File: config.mk
export PLATFORM = ihp-sg13g2
export DESIGN_NAME = scl_phase_gen
export DESIGN_NICKNAME = d
export VERILOG_FILES = /design/src/rtl/scl_phase_gen.sv
export SDC_FILE = /design/constraint.sdc
export NUM_CORES = 1
export LEC_CHECK = 0
export BUFFER_PORTS_ARGS = -buffer_cell sg13g2_buf_2
export CELL_PAD_IN_SITES_DETAIL_PLACEMENT = 1
export CELL_PAD_IN_SITES_GLOBAL_PLACEMENT = 1
export CORE_UTILIZATION = 40
export CTS_BUF_LIST = sg13g2_buf_4 sg13g2_buf_8
export CTS_CLUSTER_SIZE = 5
export DETAILED_ROUTE_END_ITERATION = 10
export HOLD_SLACK_MARGIN = 0.05
export PLACE_DENSITY_LB_ADDON = 0.15
export SLEW_MARGIN = 20
export SYNTH_ARGS = -nofsm -noshare
export SYNTH_HDL_FRONTEND = slang
export SYNTH_SLANG_ARGS = --single-unit
File: constraint.sdc
create_clock -name I_clk -period 2.9 [get_ports I_clk]
set_clock_uncertainty 0.2 [all_clocks]
set_input_delay 0.58 -clock I_clk [delete_from_list [all_inputs] [get_ports I_clk]]
set_output_delay 0.58 -clock I_clk [all_outputs]
set_load 0.02 [all_outputs]
File: src/rtl/scl_phase_gen.sv
// scl_phase_gen: programmable SCL period generator with four phase strobes,
// slave clock-stretch hold with timeout, and a graceful stop at period end.
// Outputs are registered. The registered output value is the decode of the
// next state, so each strobe lines up with the cycle in which the internal
// counter sits on its phase point.
module scl_phase_gen #(
    parameter int unsigned CNT_W      = 12,
    parameter int unsigned DIV_MIN    = 4,
    parameter bit          STRETCH_EN = 1'b1,
    parameter int unsigned TMO_W      = 16,
    parameter int unsigned TMO_MAX    = 50000
) (
    input  logic             I_clk,
    input  logic             I_rst,
    input  logic             I_SCL_en,
    input  logic [CNT_W-1:0] I_div,
    input  logic             I_SCL_in,
    output logic             O_SCL_POS,
    output logic             O_SCL_HIG,
    output logic             O_SCL_NEG,
    output logic             O_SCL_LOW,
    output logic             O_SCL,
    output logic             O_busy,
    output logic             O_timeout
);

    typedef enum logic [1:0] {
        ST_IDLE    = 2'd0,
        ST_RUN     = 2'd1,
        ST_STRETCH = 2'd2
    } state_e;

    // Output vector order: {pos, hig, neg, low, scl, busy, timeout}
    localparam int unsigned OUT_W   = 7;
    localparam logic [OUT_W-1:0] OUT_IDLE = 7'b000_0100;

    state_e             state_q, state_d;
    logic [CNT_W-1:0]   cnt_q, cnt_d;
    logic [CNT_W-1:0]   div_q, div_d;
    logic [TMO_W-1:0]   tmo_q, tmo_d;
    logic               sync1_q, sync1_d;
    logic               sync2_q, sync2_d;
    logic [OUT_W-1:0]   out_q, out_d;

    logic [CNT_W-1:0]   div_eff;
    logic [CNT_W-1:0]   pt_h;
    logic               tmo_hit;
    logic               stretch_now;

    // Output decode for a given (state, cnt, divider, timeout count, synced SCL)
    function automatic logic [OUT_W-1:0] decode(
        input state_e           st,
        input logic [CNT_W-1:0] cnt,
        input logic [CNT_W-1:0] div,
        input logic [TMO_W-1:0] tmo,
        input logic             scl_s
    );
        logic [CNT_W-1:0] h;
        logic [CNT_W-1:0] n;
        logic [CNT_W-1:0] l;
        logic             hit;
        logic [OUT_W-1:0] o;
        h   = div >> 2;
        n   = div >> 1;
        l   = n + h;
        hit = (tmo == TMO_W'(TMO_MAX));
        o   = OUT_IDLE;
        case (st)
            ST_RUN: begin
                o[6] = (cnt == '0);
                o[5] = (cnt == h) && (scl_s || !STRETCH_EN);
                o[4] = (cnt == n);
                o[3] = (cnt == l);
                o[2] = (cnt < n);
                o[1] = 1'b1;
            end
            ST_STRETCH: begin
                o[5] = !hit && scl_s;
                o[2] = 1'b1;
                o[1] = 1'b1;
                o[0] = hit;
            end
            default: o = OUT_IDLE;
        endcase
        return o;
    endfunction

    assign div_eff     = (I_div < CNT_W'(DIV_MIN)) ? CNT_W'(DIV_MIN) : I_div;
    assign pt_h        = div_q >> 2;
    assign tmo_hit     = (tmo_q == TMO_W'(TMO_MAX));
    assign stretch_now = STRETCH_EN && (cnt_q == pt_h) && !sync2_q;

    // Next-state, counter, divider latch, timeout count and output decode
    always_comb begin
        state_d = state_q;
        cnt_d   = cnt_q;
        div_d   = div_q;
        tmo_d   = tmo_q;
        sync1_d = I_SCL_in;
        sync2_d = sync1_q;
        case (state_q)
            ST_IDLE: begin
                cnt_d = '0;
                tmo_d = '0;
                if (I_SCL_en) begin
                    state_d = ST_RUN;
                    div_d   = div_eff;
                end
            end
            ST_RUN: begin
                if (stretch_now) begin
                    state_d = ST_STRETCH;
                    tmo_d   = '0;
                end else if (cnt_q == div_q - CNT_W'(1)) begin
                    cnt_d = '0;
                    if (I_SCL_en) begin
                        div_d = div_eff;
                    end else begin
                        state_d = ST_IDLE;
                    end
                end else begin
                    cnt_d = cnt_q + CNT_W'(1);
                end
            end
            ST_STRETCH: begin
                // Timeout wins over a release seen in the same cycle
                if (tmo_hit) begin
                    state_d = ST_IDLE;
                    cnt_d   = '0;
                    tmo_d   = '0;
                end else if (sync2_q) begin
                    state_d = ST_RUN;
                    cnt_d   = cnt_q + CNT_W'(1);
                    tmo_d   = '0;
                end else begin
                    tmo_d = tmo_q + TMO_W'(1);
                end
            end
            default: begin
                state_d = ST_IDLE;
                cnt_d   = '0;
                tmo_d   = '0;
            end
        endcase
        // sync2_d is what sync2_q will hold in the cycle being decoded
        out_d = decode(state_d, cnt_d, div_d, tmo_d, sync2_d);
    end

    // State, counters, synchroniser and output registers
    always_ff @(posedge I_clk or posedge I_rst) begin
        if (I_rst) begin
            state_q <= ST_IDLE;
            cnt_q   <= '0;
            div_q   <= '0;
            tmo_q   <= '0;
            sync1_q <= 1'b1;
            sync2_q <= 1'b1;
            out_q   <= OUT_IDLE;
        end else begin
            state_q <= state_d;
            cnt_q   <= cnt_d;
            div_q   <= div_d;
            tmo_q   <= tmo_d;
            sync1_q <= sync1_d;
            sync2_q <= sync2_d;
            out_q   <= out_d;
        end
    end

    assign {O_SCL_POS, O_SCL_HIG, O_SCL_NEG, O_SCL_LOW, O_SCL, O_busy, O_timeout} = out_q;

endmodule
File: ihp-sg13g2_excerpts/config.mk
# Some lines of ihp-sg13g2/config.mk
# The design's config.mk overrides what is set with ?=.
export DONT_USE_CELLS += \
sg13g2_lgcp_1 \
sg13g2_sighold \
sg13g2_slgcp_1 \
sg13g2_dfrbp_2
export IO_PLACER_V ?= Metal2
export IO_PLACER_H ?= Metal3
export MIN_ROUTING_LAYER    ?= Metal2
export MAX_ROUTING_LAYER    ?= Metal5
File: ihp-sg13g2_excerpts/tech.lef
# Some lines of ihp-sg13g2/lef/sg13g2_tech.lef
LAYER Metal2
  TYPE ROUTING ;
  DIRECTION VERTICAL ;
  PITCH 0.48 ;
  WIDTH 0.20 ;
END Metal2
LAYER Metal3
  TYPE ROUTING ;
  DIRECTION HORIZONTAL ;
  PITCH 0.42 ;
  WIDTH 0.20 ;
END Metal3
LAYER Metal4
  TYPE ROUTING ;
  DIRECTION VERTICAL ;
  PITCH 0.48 ;
  WIDTH 0.20 ;
END Metal4
LAYER Metal5
  TYPE ROUTING ;
  DIRECTION HORIZONTAL ;
  PITCH 0.42 ;
  WIDTH 0.20 ;
END Metal5
# Some lines of ihp-sg13g2/lef/sg13g2_stdcell.lef
SITE CoreSite
  CLASS CORE ;
  SIZE 0.48 BY 3.78 ;
END CoreSite
File: ihp-sg13g2_excerpts/setRC.tcl
# Some lines of ihp-sg13g2/setRC.tcl
# kohm/um and pF/um, for estimates until the routed wires are extracted.
set_layer_rc -layer Metal2 -resistance 2.53519E-03 -capacitance 1.69121E-04
set_layer_rc -layer Metal3 -resistance 1.54329E-03 -capacitance 1.82832E-04
set_layer_rc -layer Metal4 -resistance 6.31424E-04 -capacitance 1.66454E-04
set_layer_rc -layer Metal5 -resistance 6.84051E-04 -capacitance 8.57431E-05
set_wire_rc -signal -resistance 2.07259E-03 -capacitance 1.73072E-04
set_wire_rc -clock -resistance 2.48603E-03 -capacitance 1.44812E-04
File: ihp-sg13g2_excerpts/cells.lib
/* Parts of the Liberty data used for synthesis and timing (excerpt, values as in the source).
   Cells: for some kinds of gate, the type with the most total area after synthesis of run 1. It
   also covers part of the worst setup path after synthesis of run 1. Some of that path's arcs have
   their delay table, with only the index points near the path's slews and loads. Where several
   tables fit an arc's edges, the slowest sets its delay; tables that set no delay on this path are
   left out. Further tables are examples, with their first few index points only. Other cells,
   attributes and tables are omitted. */
/* ihp-sg13g2/lib/sg13g2_stdcell_typ_1p20V_25C.lib */
library (sg13g2_stdcell_typ_1p20V_25C) {
  delay_model : table_lookup;
  capacitive_load_unit (1,pf);
  leakage_power_unit : "1pW";
  time_unit : "1ns";
  voltage_unit : "1V";
  input_threshold_pct_fall : 50;
  input_threshold_pct_rise : 50;
  nom_temperature : 25;
  nom_voltage : 1.2;
  output_threshold_pct_fall : 50;
  output_threshold_pct_rise : 50;
  slew_lower_threshold_pct_fall : 20;
  slew_lower_threshold_pct_rise : 20;
  slew_upper_threshold_pct_fall : 80;
  slew_upper_threshold_pct_rise : 80;
  operating_conditions (sg13g2_stdcell_typ_1p20V_25C) {
    process : 1;
    temperature : 25;
    voltage : 1.2;
  }
  lu_table_template (TIMING_DELAY_7x7ds1) {
    variable_1 : input_net_transition;
    variable_2 : total_output_net_capacitance;
  }
  power_lut_template (passive_POWER_7x1ds1) {
    variable_1 : input_transition_time;
  }
  cell (sg13g2_a21oi_1) {
    area : 9.072;
    cell_leakage_power : 114.477;
    pin (Y) {
      direction : "output";
      function : "!((A1*A2)+B1)";
      max_capacitance : 0.3;
    }
    pin (A1) {
      direction : "input";
      capacitance : 0.00301392;
      rise_capacitance : 0.00298592;
      fall_capacitance : 0.00304192;
    }
    pin (A2) {
      direction : "input";
      capacitance : 0.00304949;
      rise_capacitance : 0.00309582;
      fall_capacitance : 0.00300316;
    }
    pin (B1) {
      direction : "input";
      capacitance : 0.00287829;
      rise_capacitance : 0.0029488;
      fall_capacitance : 0.00280779;
    }
  }
  cell (sg13g2_a221oi_1) {
    area : 14.5152;
    pin (Y) {
      direction : "output";
      function : "!((A1*A2)+(B1*B2)+C1)";
      max_capacitance : 0.3;
      timing () {
        related_pin : "C1";
        timing_sense : negative_unate;
        timing_type : combinational;
        when : "(!A1 * !A2 * B1 * !B2)";
        cell_rise (TIMING_DELAY_7x7ds1) {
          index_1 ("0.0186, 0.0966, 0.174");
          index_2 ("0.001, 0.0234, 0.039");
          values ( \
            "0.0608354, 0.227885, 0.341697", \
            "0.0892334, 0.26018, 0.37449", \
            "0.109292, 0.292247, 0.406441" \
          );
        }
      }
    }
    pin (A1) {
      direction : "input";
      capacitance : 0.00296655;
      rise_capacitance : 0.00294125;
      fall_capacitance : 0.00299185;
    }
    pin (A2) {
      direction : "input";
      capacitance : 0.00300247;
      rise_capacitance : 0.00305076;
      fall_capacitance : 0.00295419;
    }
    pin (B1) {
      direction : "input";
      capacitance : 0.00292453;
      rise_capacitance : 0.00291621;
      fall_capacitance : 0.00293285;
    }
    pin (B2) {
      direction : "input";
      capacitance : 0.00302059;
      rise_capacitance : 0.00308525;
      fall_capacitance : 0.00295594;
    }
    pin (C1) {
      direction : "input";
      capacitance : 0.0028559;
      rise_capacitance : 0.00293337;
      fall_capacitance : 0.00277843;
    }
  }
  cell (sg13g2_buf_4) {
    area : 14.5152;
    pin (X) {
      direction : "output";
      function : "A";
      max_capacitance : 1.2;
      timing () {
        related_pin : "A";
        timing_sense : positive_unate;
        timing_type : combinational;
        cell_fall (TIMING_DELAY_7x7ds1) {
          index_1 ("0.0186, 0.0966");
          index_2 ("0.001, 0.0936, 0.156");
          values ( \
            "0.0624446, 0.126646, 0.162059", \
            "0.0998451, 0.165055, 0.200625" \
          );
        }
      }
    }
    pin (A) {
      direction : "input";
      capacitance : 0.00370215;
      rise_capacitance : 0.0038592;
      fall_capacitance : 0.00354511;
    }
  }
  cell (sg13g2_dfrbpq_1) {
    area : 48.9888;
    cell_leakage_power : 510.516;
    pin (Q) {
      direction : "output";
      function : "IQ";
      max_capacitance : 0.3;
      timing () {
        related_pin : "CLK";
        timing_sense : non_unate;
        timing_type : rising_edge;
        cell_fall (TIMING_DELAY_7x7ds1) {
          index_1 ("0.0186, 0.0966");
          index_2 ("0.001, 0.0234, 0.039");
          values ( \
            "0.154285, 0.209118, 0.243731", \
            "0.191894, 0.246853, 0.281603" \
          );
        }
      }
    }
    pin (CLK) {
      direction : "input";
      capacitance : 0.00276968;
      rise_capacitance : 0.00296935;
      fall_capacitance : 0.00253673;
      internal_power () {
        rise_power (passive_POWER_7x1ds1) {
          index_1 ("0.0186, 0.0966, 0.174");
          values ( \
            "0.0110468, 0.0106605, 0.0106869" \
          );
        }
      }
    }
    pin (D) {
      direction : "input";
      capacitance : 0.00141962;
      rise_capacitance : 0.00140953;
      fall_capacitance : 0.00142972;
    }
    pin (RESET_B) {
      direction : "input";
      capacitance : 0.00508666;
      rise_capacitance : 0.00509659;
      fall_capacitance : 0.00507838;
    }
    ff (IQ,IQN) {
      clear : "RESET_B'";
      clocked_on : "CLK";
      next_state : "D";
    }
  }
  cell (sg13g2_mux2_1) {
    area : 18.144;
    pin (X) {
      direction : "output";
      function : "(!S*A0)+(S*A1)";
      max_capacitance : 0.3;
      timing () {
        related_pin : "S";
        timing_sense : positive_unate;
        timing_type : combinational;
        when : "(!A0 * A1)";
        cell_rise (TIMING_DELAY_7x7ds1) {
          index_1 ("0.0186, 0.0966");
          index_2 ("0.001, 0.0234, 0.039");
          values ( \
            "0.0808728, 0.150152, 0.193838", \
            "0.113414, 0.183284, 0.227079" \
          );
        }
      }
      timing () {
        related_pin : "S";
        timing_sense : negative_unate;
        timing_type : combinational;
        when : "(A0 * !A1)";
        cell_rise (TIMING_DELAY_7x7ds1) {
          index_1 ("0.0186, 0.0966, 0.174");
          index_2 ("0.001, 0.0234");
          values ( \
            "0.115562, 0.184804", \
            "0.148863, 0.218209", \
            "0.169573, 0.238893" \
          );
        }
      }
    }
    pin (A0) {
      direction : "input";
      capacitance : 0.00278055;
      rise_capacitance : 0.00282301;
      fall_capacitance : 0.00273808;
    }
    pin (A1) {
      direction : "input";
      capacitance : 0.00288461;
      rise_capacitance : 0.0029269;
      fall_capacitance : 0.00284232;
    }
    pin (S) {
      direction : "input";
      capacitance : 0.00505031;
      rise_capacitance : 0.00509659;
      fall_capacitance : 0.00500403;
    }
  }
  cell (sg13g2_nand3_1) {
    area : 9.072;
    pin (Y) {
      direction : "output";
      function : "!(A*B*C)";
      max_capacitance : 0.3;
      timing () {
        related_pin : "C";
        timing_sense : negative_unate;
        timing_type : combinational;
        cell_fall (TIMING_DELAY_7x7ds1) {
          index_1 ("0.174, 0.3294");
          index_2 ("0.001, 0.0234");
          values ( \
            "0.099889, 0.250183", \
            "0.123249, 0.295429" \
          );
        }
      }
    }
    pin (A) {
      direction : "input";
      capacitance : 0.00287977;
      rise_capacitance : 0.00291574;
      fall_capacitance : 0.0028438;
    }
    pin (B) {
      direction : "input";
      capacitance : 0.00300949;
      rise_capacitance : 0.00311491;
      fall_capacitance : 0.00290407;
    }
    pin (C) {
      direction : "input";
      capacitance : 0.00297917;
      rise_capacitance : 0.00310025;
      fall_capacitance : 0.00285809;
    }
  }
  cell (sg13g2_nor3_1) {
    area : 9.072;
    pin (Y) {
      direction : "output";
      function : "!(A+B+C)";
      max_capacitance : 0.3;
      timing () {
        related_pin : "A";
        timing_sense : negative_unate;
        timing_type : combinational;
        cell_fall (TIMING_DELAY_7x7ds1) {
          index_1 ("0.0966, 0.174, 0.3294");
          index_2 ("0.001, 0.0234, 0.039");
          values ( \
            "0.0590057, 0.125673, 0.161481", \
            "0.0774816, 0.161785, 0.203353", \
            "0.102843, 0.216692, 0.26917" \
          );
        }
      }
    }
    pin (A) {
      direction : "input";
      capacitance : 0.00301098;
      rise_capacitance : 0.00297013;
      fall_capacitance : 0.00305182;
    }
    pin (B) {
      direction : "input";
      capacitance : 0.00302226;
      rise_capacitance : 0.00301265;
      fall_capacitance : 0.00303188;
    }
    pin (C) {
      direction : "input";
      capacitance : 0.00289876;
      rise_capacitance : 0.00297618;
      fall_capacitance : 0.00282134;
    }
  }
  cell (sg13g2_o21ai_1) {
    area : 9.072;
    cell_leakage_power : 126.64;
    pin (Y) {
      direction : "output";
      function : "!((A1+A2)*B1)";
      max_capacitance : 0.3;
    }
    pin (A1) {
      direction : "input";
      capacitance : 0.00337155;
      rise_capacitance : 0.00346418;
      fall_capacitance : 0.00327892;
    }
    pin (A2) {
      direction : "input";
      capacitance : 0.0033406;
      rise_capacitance : 0.00352754;
      fall_capacitance : 0.00315366;
    }
    pin (B1) {
      direction : "input";
      capacitance : 0.00320963;
      rise_capacitance : 0.00329962;
      fall_capacitance : 0.00311964;
    }
  }
  cell (sg13g2_xnor2_1) {
    area : 14.5152;
    cell_leakage_power : 194.767;
    pin (Y) {
      direction : "output";
      function : "!(A^B)";
      max_capacitance : 0.3;
    }
    pin (A) {
      direction : "input";
      capacitance : 0.00562179;
      rise_capacitance : 0.00565498;
      fall_capacitance : 0.0055886;
    }
    pin (B) {
      direction : "input";
      capacitance : 0.00508831;
      rise_capacitance : 0.00510961;
      fall_capacitance : 0.00506701;
    }
  }
  cell (sg13g2_xor2_1) {
    area : 14.5152;
    pin (X) {
      direction : "output";
      function : "(A^B)";
      max_capacitance : 0.3;
      timing () {
        related_pin : "B";
        timing_sense : positive_unate;
        timing_type : combinational;
        when : "!A";
        cell_rise (TIMING_DELAY_7x7ds1) {
          index_1 ("0.0966, 0.174, 0.3294");
          index_2 ("0.001, 0.0234");
          values ( \
            "0.106176, 0.236836", \
            "0.127468, 0.258204", \
            "0.158904, 0.289961" \
          );
        }
      }
    }
    pin (A) {
      direction : "input";
      capacitance : 0.00574527;
      rise_capacitance : 0.00581365;
      fall_capacitance : 0.00567688;
    }
    pin (B) {
      direction : "input";
      capacitance : 0.00513561;
      rise_capacitance : 0.00521677;
      fall_capacitance : 0.00505445;
    }
  }
}
Use of the excerpt's cells after synthesis of run 1
{ "synth_cells_by_type": {"columns": ["cell_type", "count", "total_area_um2"], "rows": [
  ["dfrbpq_1", 51, 2498.4],
  ["o21ai_1", 55, 499.0],
  ["xnor2_1", 32, 464.5],
  ["a21oi_1", 48, 435.5],
  ["mux2_1", 17, 308.4],
  ["xor2_1", 15, 217.7],
  ["nand3_1", 20, 181.4],
  ["a221oi_1", 10, 145.2],
  ["buf_4", 7, 101.6],
  ["nor3_1", 7, 63.5],
  ["types not in the excerpt (23)", 309, 2721.2],
  ["all cells", 571, 7636.4]
]} }

Worst setup path after synthesis of run 1, arc by arc
No wires, ideal clock.
{ "synth_path_start": {"kind": "reg2reg", "launch_clock_arrival_ns": 0.0000} }
{ "synth_arcs": {"columns": ["cell_type", "arc", "edges", "input_slew_ns", "fanout", "output_load_pF", "arc_delay_ns"], "rows": [
  ["dfrbpq_1", "CLK -> Q", "rise -> fall", 0.0000, 1, 0.0084, 0.1635],
  ["buf_8", "A -> X", "fall -> fall", 0.0358, 10, 0.0372, 0.0840],
  ["nor4_2", "A -> Y", "fall -> rise", 0.0299, 4, 0.0142, 0.1940],
  ["nand3_1", "C -> Y", "rise -> fall", 0.1804, 1, 0.0036, 0.1180],
  ["buf_4", "A -> X", "fall -> fall", 0.0670, 6, 0.0176, 0.0972],
  ["nor4_1", "A -> Y", "fall -> rise", 0.0300, 1, 0.0030, 0.1430],
  ["nor3_1", "A -> Y", "rise -> fall", 0.1209, 2, 0.0059, 0.0806],
  ["a221oi_1", "A2 -> Y", "fall -> rise", 0.0529, 4, 0.0135, 0.2435],
  ["a21oi_1", "A2 -> Y", "rise -> fall", 0.2358, 1, 0.0036, 0.1164],
  ["buf_4", "A -> X", "fall -> fall", 0.0675, 9, 0.0394, 0.1128],
  ["mux2_1", "S -> X", "fall -> rise", 0.0455, 1, 0.0023, 0.1311],
  ["buf_1", "A -> X", "rise -> rise", 0.0322, 5, 0.0148, 0.0959],
  ["buf_1", "A -> X", "rise -> rise", 0.0697, 10, 0.0325, 0.1630],
  ["a21oi_1", "A1 -> Y", "rise -> fall", 0.1405, 1, 0.0028, 0.0884],
  ["a221oi_1", "C1 -> Y", "fall -> rise", 0.0582, 1, 0.0052, 0.1071],
  ["xor2_1", "B -> X", "rise -> rise", 0.1359, 1, 0.0051, 0.1409],
  ["mux2_1", "S -> X", "rise -> rise", 0.0764, 1, 0.0031, 0.1116],
  ["nand4_1", "B -> Y", "rise -> fall", 0.0326, 1, 0.0057, 0.1137],
  ["nor4_2", "B -> Y", "fall -> rise", 0.1043, 1, 0.0014, 0.1359]
]} }
{ "synth_path_end": {"arrival_time_ns": 2.4407, "required_ns": 2.5650, "path_slack_ns": 0.1243} }

==> results by group, run 1 <==
Routing
  – Initial DRC count: 245
  – DR pass1 iterations: 5
  – Vias/cell: 6.39
  – Vias: 4,374
  – Post-DRT Antenna Nets: 0
  – # DRC: 0
  – Routed WL: 19,600 um
  – Post-DR wirelength/cell: 28.6 um

Placement
  – Dpl hpwl: 15,600 um
  – Input/output buffers: 22
  – Post-Place Setup Slack: -190 ps
  – Post-Place Cell Area: 8120 um2
  – Placed Cells: 641
  – Gpl congestion: 0.488

Final layout
  – Nets: 697
  – Area Overhead vs Synth: 14.9%
  – Final Cell Area: 8780 um2
  – Finished Layout Cells: 684
  – Fillers: 1,350
  – # diodes: 0
  – Share of cells above drive strength 1: 0.139

Critical path
  – Max stage delay on crit path: 210 ps
  – Critical path cell sequence: nor4_2 > nand3_1 > buf_4 > or3_1 > nand2b_1 > a221oi_1 > buf_2 > o21ai_1 > buf_1 > a21oi_2 > mux2_1 > xnor2_1 > mux2_1 > mux2_1 > nor4_2 > nand4_1 > nor4_2
  – WS Path Type: reg -> reg
  – Maximum fanout along the worst path: 4
  – Critical path buffers and inverters: 3
  – Startpoint types: flip-flop
  – Setup crit end kind: flip-flop
  – CP delay by family, top: simple AND/OR/NAND/NOR gates
  – Reg2Reg Setup Slack: 60 ps
  – Slowest CP cell: dfrbpq_2
  – Req. time, crit path: 2800 ps
  – Arrival @ worst endpoint: 2740 ps

Synth
  – Simple-Gate Fraction of Synth Area: 0.284
  – Syn nets: 587
  – Avg Inst Size Synth: 13.4 um2
  – Area fraction in compound gates after synthesis: 0.172
  – Mapped Cells: 571
  – Mux share of post-synthesis cell area: 0.0404
  – Most used DFF post-synth: dfrbpq_1
  – Seq/Total Area, Yosys: 0.327
  – Xor and xnor area share after synthesis: 0.0893
  – Mapped cell area: 7640 um2
  – #FFs+latches synth: 51
  – Main combinational cell family by area after synthesis: simple AND/OR/NAND/NOR gates
  – Synth warnings: 1
  – Unique masters post-synth: 33

Floorplan
  – Tap Count: 0
  – Die ar.: 30,000 um2
  – Top-level port count: 23
  – Die X-Extent: 173 um
  – Standard-cell rows: 36
  – Height of the die: 173 um
  – Core Box Area: 18,700 um2
  – Starting utilization of the core area: 0.407

Flow run
  – # Max-Cap Violations: 0

Timing
  – Final Hold Fails: 0
  – Fmax: 352 MHz
  – Slew margin rel.: 0.838
  – Setup violations, final: 0
  – Worst setup margin: 59.0 ps
  – Fin crit period: 2840 ps
  – Hold slack: 60.5 ps
  – Period utilization: 0.980
  – Final count of pins violating max slew: 0
  – Worst slew pin tran: 405 ps
  – Max-fanout violation count: 0
  – RSZ-0062 raised after global routing: true

Clock network
  – Clock slew at reported path FFs: 50 ps
  – H-Tree Depth: 3
  – Number of buffers created by CTS: 9
  – Max clock buf depth: 2
  – CTS tree: built
  – Skew-Pair Late Insertion Delay: 230 ps
  – Clock sinks: 51
  – CTS root buffer: buf_4

Power
  – PD cells: 419 nW/um2
  – Worst vdd ir: 5.40 mV
  – Pwr Total: 3680 uW
  – Leak pwr: 0.597 uW

Global routing
  – First-pass GRT wire length: 30,300 um
  – Gr ovfl total: 0
  – Tot GR Track Use: 0.0871
  – Antenna violations before repair: 0
  – Largest net degree at the start of global routing: 9
  – Vias in the first global route: 4,389

Outcome
  – Status: finished, final reports clean

Hold path
  – Hold WC Path Type: reg -> reg
[logic make-up after synthesis]
logic type	after synthesis
xor+xnor	47
buf+inv	89
compound gates	133
mux	17
simple gates	234
flops	51
[cell usage after synthesis (10+ instances only)]
cell type  number  share of area
a21oi_1        48          0.057
a221oi_1       10          0.019
a22oi_1        11          0.016
and2_1         21          0.025
buf_1          38          0.036
dfrbpq_1       51           0.33
inv_1          35          0.025
mux2_1         17          0.040
nand2_1        46          0.044
nand2b_1       21          0.025
nand3_1        20          0.024
nand4_1        10          0.014
nor2_1         39          0.037
nor2b_1        18          0.021
nor4_1         18          0.026
o21ai_1        55          0.065
xnor2_1        32          0.061
xor2_1         15          0.029
[registers in the layout, summed over array words and instances, names as in the netlist]
register and cells:
out_q 7, div_q 12, cnt_q 12, tmo_q 16, sync2_q 1, state_q 2
sync1_q 1
[worst paths after layout]
path | startpoint | to | cells after the start
worst max-delay path | div_q[3]$_DFF_PP0_ | out_q[3]$_DFF_PP0_ | 17
worst min-delay path | sync1_q$_DFF_PP1_ | out_q[5]$_DFF_PP0_ | 1
worst max register to register | div_q[3]$_DFF_PP0_ | out_q[3]$_DFF_PP0_ | 17
worst min register to register | sync1_q$_DFF_PP1_ | out_q[5]$_DFF_PP0_ | 1
max in group asynchronous | I_rst | div_q[5]$_DFF_PP0_ | 4
min in group asynchronous | I_rst | sync1_q$_DFF_PP1_ | 2
[final cells by class]
cell class | count | area [um2] | share of cell area
clock inverter | 5 | 27.2 | 0.00310
multi-input combinational | 431 | 4600 | 0.525
clock buffer | 9 | 131 | 0.0149
timing repair buffer | 152 | 1310 | 0.149
inverter | 36 | 198 | 0.0225
sequential | 51 | 2510 | 0.286
[routing by layer]
| metal | vias up | wire (um) | track usage |
|---|---|---|---|
| Metal1 | 2222 | - | - |
| Metal2 | 2026 | 11000 | 0.237 |
| Metal3 | 121 | 7650 | 0.123 |
| Metal4 | 5 | 915 | 0.00255 |
| Metal5 | - | 56 | 0 |
[metrics by stage]
step,utilization,TNS [ps]
2_1_floorplan,-,0
3_3_place_gp,0.433,-43.0
3_5_place_dp,0.433,-415
4_1_cts,0.447,0
5_1_grt,0.468,-527
6_report,0.468,0
[cell usage in the layout, fill, tap and decap left out, drive strengths merged]
| cell | netlist | routed |
|---|---|---|
| buf | 53 | 160 |
| a21o | 7 | 7 |
| nand4 | 10 | 10 |
| xor2 | 15 | 15 |
| and4 | 3 | 3 |
| nor2 | 39 | 39 |
| or4 | 7 | 7 |
| a221oi | 10 | 10 |
| nand2b | 21 | 21 |
| nand3 | 20 | 20 |
| dlygate4sd3 | 0 | 1 |
| inv | 36 | 41 |
| and3 | 7 | 7 |
| or2 | 5 | 5 |
| nor2b | 18 | 18 |
| nand3b | 5 | 5 |
| a22oi | 11 | 11 |
| a21oi | 50 | 50 |
| dfrbpq | 51 | 51 |
| nand2 | 46 | 46 |
| and2 | 21 | 21 |
| nor3 | 9 | 9 |
| xnor2 | 32 | 32 |
| mux2 | 17 | 17 |
| nor4 | 20 | 20 |
| or3 | 3 | 3 |
| o21ai | 55 | 55 |
[where the power goes]
group          switching (uW)  total [uW]  internal [uW]
clock                     164         284            120
sequential                115        1260           1150
combinational            1140        2130            992
[what timing repair did]
action | CTS | global route
endpoints found under the setup margin | 4 | 5
hold buffers | 1 | 0
gates resized for setup | 8 | 37
setup buffers | 7 | 21
gates cloned | 0 | 0
endpoints found under the hold margin | 1 | 0
pin swaps | 11 | 33
(Power assumes the default switching activity.)
==> run 2: changes to the inputs <==
--- a/config.mk
+++ b/config.mk
@@ -9,7 +9,7 @@
 export CELL_PAD_IN_SITES_DETAIL_PLACEMENT = 1
 export CELL_PAD_IN_SITES_GLOBAL_PLACEMENT = 1
 export CORE_UTILIZATION = 40
-export CTS_BUF_LIST = sg13g2_buf_4 sg13g2_buf_8
+export CTS_BUF_LIST = sg13g2_buf_8
 export CTS_CLUSTER_SIZE = 5
 export DETAILED_ROUTE_END_ITERATION = 10
 export HOLD_SLACK_MARGIN = 0.05
==> run 2 against run 1 <==
Clock power is 47% higher; core utilization is 0.14 points higher; design area is 0.29% higher; flip-flop and latch count stayed put; sequential power hardly changed; worst setup slack worse by 40 ps; sequential share of layout area is 0.10 points lower; power is 2.8% higher; register-to-register slack worse by 40 ps; largest power group unchanged.
==> results by group, run 2 (synthesis results as in run 1) <==
Outcome
  – Status: finished, final reports clean (unchanged)

Critical path
  – FF-to-FF Start: div_q[3]$_DFF_PP0_ (unchanged)
  – Critical path cell sequence: buf_8 > xor2_1 > mux2_1 > a21oi_1 > or4_1 > a221oi_1 > buf_2 > buf_2 > o21ai_1 > a21oi_1 > a21oi_1 > a22oi_1 > xnor2_1 > nand4_1 > or4_1 > or3_1 > a21oi_2 (was nor4_2 > nand3_1 > buf_4 > or3_1 > nand2b_1 > a221oi_1 > buf_2 > o21ai_1 > buf_1 > a21oi_2 > mux2_1 > xnor2_1 > mux2_1 > mux2_1 > nor4_2 > nand4_1 > nor4_2)
  – Req. time, crit path: 2750 ps (was 2800 ps)
  – Arrival @ worst endpoint: 2730 ps (was 2740 ps)
  – R2r endpoint: out_q[2]$_DFF_PP1_ (was out_q[3]$_DFF_PP0_)
  – Max stage delay on crit path: 270 ps (was 210 ps)
  – Reg2Reg Setup Slack: 20 ps (was 60 ps)
  – Setup crit end kind: flip-flop (unchanged)
  – CP most frequent cell: a21oi_1
  – Slowest CP cell: or4_1 (was dfrbpq_2)
  – WS Path Type: reg -> reg (unchanged)
  – Maximum fanout along the worst path: 5 (was 4)
  – Worst R2R Path Depth: 17 (unchanged)
  – Startpoint types: flip-flop (unchanged)

Hold path
  – Worst hold path depth: 1 (unchanged)
  – Hold Path Origin: sync1_q$_DFF_PP1_ (unchanged)
  – Hold WC Path Type: reg -> reg (unchanged)
  – Hold Path End: out_q[5]$_DFF_PP0_ (unchanged)

Final layout
  – Most common cell after layout, fill and taps aside: buf_1 (unchanged)
  – Fillers: 1,353 (was 1,350)
  – Final Cell Area: 8800 um2 (was 8780 um2)
  – Utilization after layout: 0.470 (was 0.468)
  – Max reg flops: 16 (unchanged)
  – Biggest regs: tmo_q (16), cnt_q (12), div_q (12) (unchanged)
  – Nets: 694 (was 697)
  – Area Overhead vs Synth: 15.3% (was 14.9%)
  – Most frequent cells in the layout: 96 x buf_1, 55 x o21ai_1, 45 x nand2_1, 45 x dfrbpq_1, 45 x buf_2 (was 99 x buf_1, 55 x o21ai_1, 46 x nand2_1)
  – # diodes: 0 (unchanged)
  – Share of cells above drive strength 1: 0.138 (was 0.139)
  – Reg with most FFs: tmo_q (unchanged)

Placement
  – Gpl congestion: 0.488 (unchanged)
  – Dpl hpwl: 15,600 um (unchanged)
  – Input/output buffers: 22 (unchanged)
  – Post-Place Cell Area: 8120 um2 (unchanged)

Global routing
  – Gr ovfl total: 0 (unchanged)
  – First-pass GRT wire length: 30,300 um (about the same)
  – Antenna violations before repair: 0 (unchanged)
  – Tot GR Track Use: 0.0873 (was 0.0871)
  – Largest net degree at the start of global routing: 9 (unchanged)
  – Vias in the first global route: 4,383 (was 4,389)

Clock network
  – Clock sinks: 51 (unchanged)
  – CTS root buffer: buf_8 (was buf_4)
  – H-Tree Depth: 3 (unchanged)
  – Clock slew at reported path FFs: 30 ps (was 50 ps)
  – Skew-Pair Late Insertion Delay: 180 ps (was 230 ps)
  – CTS tree: built (unchanged)
  – Max clock buf depth: 2 (unchanged)
  – Number of buffers created by CTS: 9 (unchanged)

Routing
  – # DRC: 0 (unchanged)
  – Post-DR wirelength/cell: 28.8 um (was 28.6 um)
  – Post-DRT Antenna Nets: 0 (unchanged)
  – Vias/cell: 6.41 (was 6.39)
  – Vias: 4,365 (was 4,374)
  – Routed WL: 19,600 um (about the same)
  – Initial DRC count: 240 (was 245)
  – DR pass1 iterations: 4 (was 5)

Timing
  – Fin crit period: 2880 ps (was 2840 ps)
  – Fmax: 347 MHz (was 352 MHz)
  – Max-fanout violation count: 0 (unchanged)
  – Final count of pins violating max slew: 0 (unchanged)
  – Hold slack: 55.4 ps (was 60.5 ps)
  – Setup violations, final: 0 (unchanged)
  – Period utilization: 0.993 (was 0.980)
  – Final Hold Fails: 0 (unchanged)
  – RSZ-0062 raised after global routing: true (unchanged)
  – Setup TNS: 0 ps (unchanged)
  – Slew margin rel.: 0.838 (about the same)
  – Worst slew pin tran: 407 ps (was 405 ps)

Floorplan
  – Starting utilization of the core area: 0.407 (unchanged)
  – Standard-cell rows: 36 (unchanged)
  – Height of the die: 173 um (unchanged)
  – Tap Count: 0 (unchanged)
  – Die X-Extent: 173 um (unchanged)
  – Die ar.: 30,000 um2 (unchanged)
  – Core Box Area: 18,700 um2 (unchanged)
  – Top-level port count: 23 (unchanged)

Flow run
  – # Max-Cap Violations: 0 (unchanged)

Power
  – Leak pwr: 0.597 uW (about the same)
  – Pwr Total: 3780 uW (was 3680 uW)
  – PD cells: 429 nW/um2 (was 419 nW/um2)
  – Worst vdd ir: 3.98 mV (was 5.40 mV)
-- run 2: power breakdown --
| group | total [uW] | switching (uW) | internal, uW |
|---|---|---|---|
| sequential | 1270 | 118 | 1150 |
| combinational | 2090 | 1140 | 951 |
| clock | 418 | 184 | 234 |
| total | 3780 | 1440 | 2340 |
-- run 2: final cells by class --
cell class / instances / area, um2 / share of cell area
flip-flops and latches: 51 / 2510 / 0.285
clock inverters: 5 / 27.2 / 0.00309
inverters: 36 / 198 / 0.0225
multi-input cells: 431 / 4610 / 0.523
repair buffers: 149 / 1250 / 0.142
clock buffers: 9 / 212 / 0.0241
-- run 2: worst max path at each step --
stage,startpoint,to,slack [ps]
after floorplan,div_q[2]$_DFF_PP0_,out_q[3]$_DFF_PP0_,120
after global placement,div_q[2]$_DFF_PP0_,out_q[3]$_DFF_PP0_,-40
after detailed placement,div_q[2]$_DFF_PP0_,out_q[3]$_DFF_PP0_,-190
after CTS,cnt_q[8]$_DFF_PP0_,out_q[3]$_DFF_PP0_,10
after global routing,div_q[3]$_DFF_PP0_,out_q[2]$_DFF_PP1_,-120
final,div_q[3]$_DFF_PP0_,out_q[2]$_DFF_PP1_,20
-- run 2: metal layers --
layer	vias up	wire, um	track usage
Metal1	2218	-	-
Metal2	2057	11200	0.240
Metal3	90	7830	0.122
Metal4	0	614	0.00165
Metal5	-	0	0
-- run 2: critical path: cells and delay by family (launching register included) --
kind | cells | cell delay [ps]
flip-flops | 1 | 200
buffers and inverters | 3 | 310
XOR/XNOR | 2 | 290
multiplexers | 1 | 140
AO/OA/AOI/OAI | 7 | 690
AND/OR/NAND/NOR | 4 | 930
-- run 2: stage by stage --
| step | setup WS, ps | cells |
|---|---|---|
| floorplan | 124 | 571 |
| global placement | -43.0 | 641 |
| detailed placement | -190 | 641 |
| CTS | 12.9 | 662 |
| global route | -122 | 681 |
| finish | 19.3 | 681 |
-- run 2: what timing repair did --
item	CTS	global route
pin swaps	11	28
endpoints found under the setup margin	4	5
gates resized for setup	8	35
setup buffers	6	19
hold buffers	1	0
hold endpoints to repair	1	0
gates cloned	0	0
==> run 3: changes to the inputs <==
--- a/config.mk
+++ b/config.mk
@@ -13,7 +13,7 @@
 export CTS_CLUSTER_SIZE = 5
 export DETAILED_ROUTE_END_ITERATION = 10
 export HOLD_SLACK_MARGIN = 0.05
-export PLACE_DENSITY_LB_ADDON = 0.15
+export PLACE_DENSITY = 0.76
 export SLEW_MARGIN = 20
 export SYNTH_ARGS = -nofsm -noshare
 export SYNTH_HDL_FRONTEND = slang
==> run 3 against run 2 <==
The flow now finishes with violations (setup timing); clock power about the same; core utilization increased by 0.35 points; combinational power increased by 2%.
==> results by group, run 3 (synthesis results as in run 1) <==
Critical path
  – Req. time, crit path: 2740 ps (was 2750 ps)
  – Startpoint types: flip-flop (unchanged)
  – Setup crit end kind: flip-flop (unchanged)
  – Maximum fanout along the worst path: 5 (unchanged)
  – Reg2Reg Setup Slack: -40 ps (was 20 ps)
  – Arrival @ worst endpoint: 2790 ps (was 2730 ps)
  – WS Path Type: reg -> reg (unchanged)

Power
  – PD cells: 433 nW/um2 (was 429 nW/um2)
  – Register share of total power: 0.332 (was 0.336)
  – Logic gate share of total power: 0.559 (was 0.554)
  – Switching share of total power: 0.391 (was 0.382)
  – Leak pwr: 0.588 uW (was 0.597 uW)
  – Worst vdd ir: 7.07 mV (was 3.98 mV)
  – Clock power share: 0.109 (was 0.111)
  – Pint: 2340 uW (about the same)
  – Sw Pwr: 1500 uW (was 1440 uW)

Clock network
  – Clock slew at reported path FFs: 30 ps (about the same)
  – H-Tree Depth: 3 (unchanged)
  – Max clock buf depth: 2 (unchanged)
  – Skew-Pair Late Insertion Delay: 170 ps (was 180 ps)
  – CTS root buffer: buf_8 (unchanged)
  – Number of buffers created by CTS: 9 (unchanged)
  – CTS tree: built (unchanged)
  – Clock sinks: 51 (unchanged)

Placement
  – Post-Place Setup Slack: -32.8 ps (was -190 ps)
  – Dpl hpwl: 15,100 um (was 15,600 um)
  – Gpl congestion: 0.475 (was 0.488)
  – Input/output buffers: 22 (unchanged)

Routing
  – DR top layer: Metal4 (unchanged)
  – Metal4 WL post-DR: 1020 um (was 614 um)
  – DR pass1 iterations: 4 (unchanged)
  – # DRC: 0 (unchanged)
  – Metal2 Routed Length: 11,100 um (was 11,200 um)
  – Post-DRT Antenna Nets: 0 (unchanged)
  – Vias: 4,583 (was 4,365)
  – Initial DRC count: 318 (was 240)
  – Metal3 wire len: 7330 um (was 7830 um)
  – Vias/cell: 6.68 (was 6.41)
  – Routed WL: 19,500 um (was 19,600 um)
  – Post-DR wirelength/cell: 28.4 um (was 28.8 um)

Floorplan
  – Top-level port count: 23 (unchanged)
  – Standard-cell rows: 36 (unchanged)
  – Die X-Extent: 173 um (unchanged)
  – Die ar.: 30,000 um2 (unchanged)
  – Core Box Area: 18,700 um2 (unchanged)
  – Starting utilization of the core area: 0.407 (unchanged)
  – Tap Count: 0 (unchanged)
  – Height of the die: 173 um (unchanged)

Timing
  – Worst slew pin tran: 331 ps (was 407 ps)
  – Max-fanout violation count: 0 (unchanged)
  – RSZ-0062 raised after global routing: true (unchanged)
  – Slew margin rel.: 0.868 (was 0.838)
  – Final Hold Fails: 0 (unchanged)
  – Setup violations, final: 2 (was 0)
  – Fmax: 340 MHz (was 347 MHz)
  – Worst setup margin: -44.1 ps (was 19.3 ps)
  – Setup TNS: -74.5 ps (was 0 ps)
  – Period utilization: 1.02 (was 0.993)
  – Fin crit period: 2940 ps (was 2880 ps)
  – Final count of pins violating max slew: 0 (unchanged)

Final layout
  – Most frequent cells in the layout: 97 x buf_1, 55 x o21ai_1, 50 x buf_2 (was 96 x buf_1, 55 x o21ai_1, 45 x nand2_1, 45 x dfrbpq_1, 45 x buf_2)
  – Biggest regs: tmo_q (16), cnt_q (12), div_q (12) (unchanged)
  – Reg with most FFs: tmo_q (unchanged)
  – Nets: 699 (was 694)
  – Area Overhead vs Synth: 16.1% (was 15.3%)
  – # diodes: 0 (unchanged)
  – Share of cells above drive strength 1: 0.140 (was 0.138)
  – Max reg flops: 16 (unchanged)
  – Most common cell after layout, fill and taps aside: buf_1 (unchanged)

Global routing
  – Antenna violations before repair: 0 (unchanged)
  – Vias in the first global route: 4,403 (was 4,383)
  – Largest net degree at the start of global routing: 9 (unchanged)
  – Tot GR Track Use: 0.0839 (was 0.0873)
  – Gr ovfl total: 0 (unchanged)
  – First-pass GRT wire length: 29,600 um (was 30,300 um)

Outcome
  – Failing checks: setup timing
  – Status: finished with violations (was finished, final reports clean)

Flow run
  – # Max-Cap Violations: 0 (unchanged)

Hold path
  – Hold WC Path Type: reg -> reg (unchanged)
## run 3: cell count changes in the layout (fill, tap and decap cells not counted), sizes merged
| cell | previous run | this run |
|---|---|---|
| buf | 157 | 162 |
## run 3: routing by layer
metal,global-route usage,vias up
Metal5,0,-
Metal4,0.00345,0
Metal3,0.109,174
Metal2,0.240,2186
Metal1,-,2223
## run 3: final cells by class
cell class | instances | area (um2)
clock buffers | 9 | 212
multi-input cells | 431 | 4640
inverters | 36 | 198
flip-flops and latches | 51 | 2500
repair buffers | 154 | 1290
clock inverters | 5 | 27.2
fillers | 1373 | 9880
## run 3: repair_timing
action                                  CTS  global route
endpoints found under the setup margin    2             5
endpoints found under the hold margin     2             0
resized for setup                         5            37
hold buffers                              1             0
pin swaps                                 7            34
setup buffers                             6            18
## run 3: worst paths after layout
kind	startpoint	endpoint	depth (start not counted)
setup / recovery	div_q[2]$_DFF_PP0_	out_q[5]$_DFF_PP0_	18
hold / removal	tmo_q[15]$_DFF_PP0_	tmo_q[15]$_DFF_PP0_	1
setup reg to reg	div_q[2]$_DFF_PP0_	out_q[5]$_DFF_PP0_	18
hold reg to reg	tmo_q[15]$_DFF_PP0_	tmo_q[15]$_DFF_PP0_	1
max in group asynchronous	I_rst	tmo_q[3]$_DFF_PP0_	4
min in group asynchronous	I_rst	out_q[1]$_DFF_PP0_	2
## run 3: power by group through the flow
stage | combinational, uW | sequential (uW) | clock [uW]
finish | 2140 | 1270 | 420
global route | 2340 | 1290 | 448
CTS | 1960 | 1270 | 425
detailed placement | 1920 | 1280 | 0
global placement | 1840 | 1270 | 0
floorplan | 1450 | 1190 | 0
## run 3: critical path: stages (launching register included)
cell and delay (ps):
dfrbpq_2 190, nor4_2 180, buf_2 130, xor2_1 110, a221oi_1 100, or4_1 240, a221oi_1 90, buf_2 130
o21ai_1 140, buf_2 120, a221oi_1 210, xnor2_1 110, buf_2 110, buf_2 90, nor4_2 140, nand2b_1 110
nor4_2 230, a21oi_2 110, nor3_2 70
## run 3: through the flow
| step | hold WS, ps | power, uW | instances | cell area [um2] | util |
|---|---|---|---|---|---|
| after global placement | 0.867 | 3110 | 649 | 8210 | 0.438 |
| final | 123 | 3840 | 686 | 8870 | 0.473 |
| after floorplan | -6.19 | 2630 | 571 | 7640 | - |
| after global routing | 152 | 4070 | 686 | 8870 | 0.473 |
| after detailed placement | -2.12 | 3190 | 649 | 8210 | 0.438 |
| after CTS | 124 | 3650 | 670 | 8530 | 0.455 |
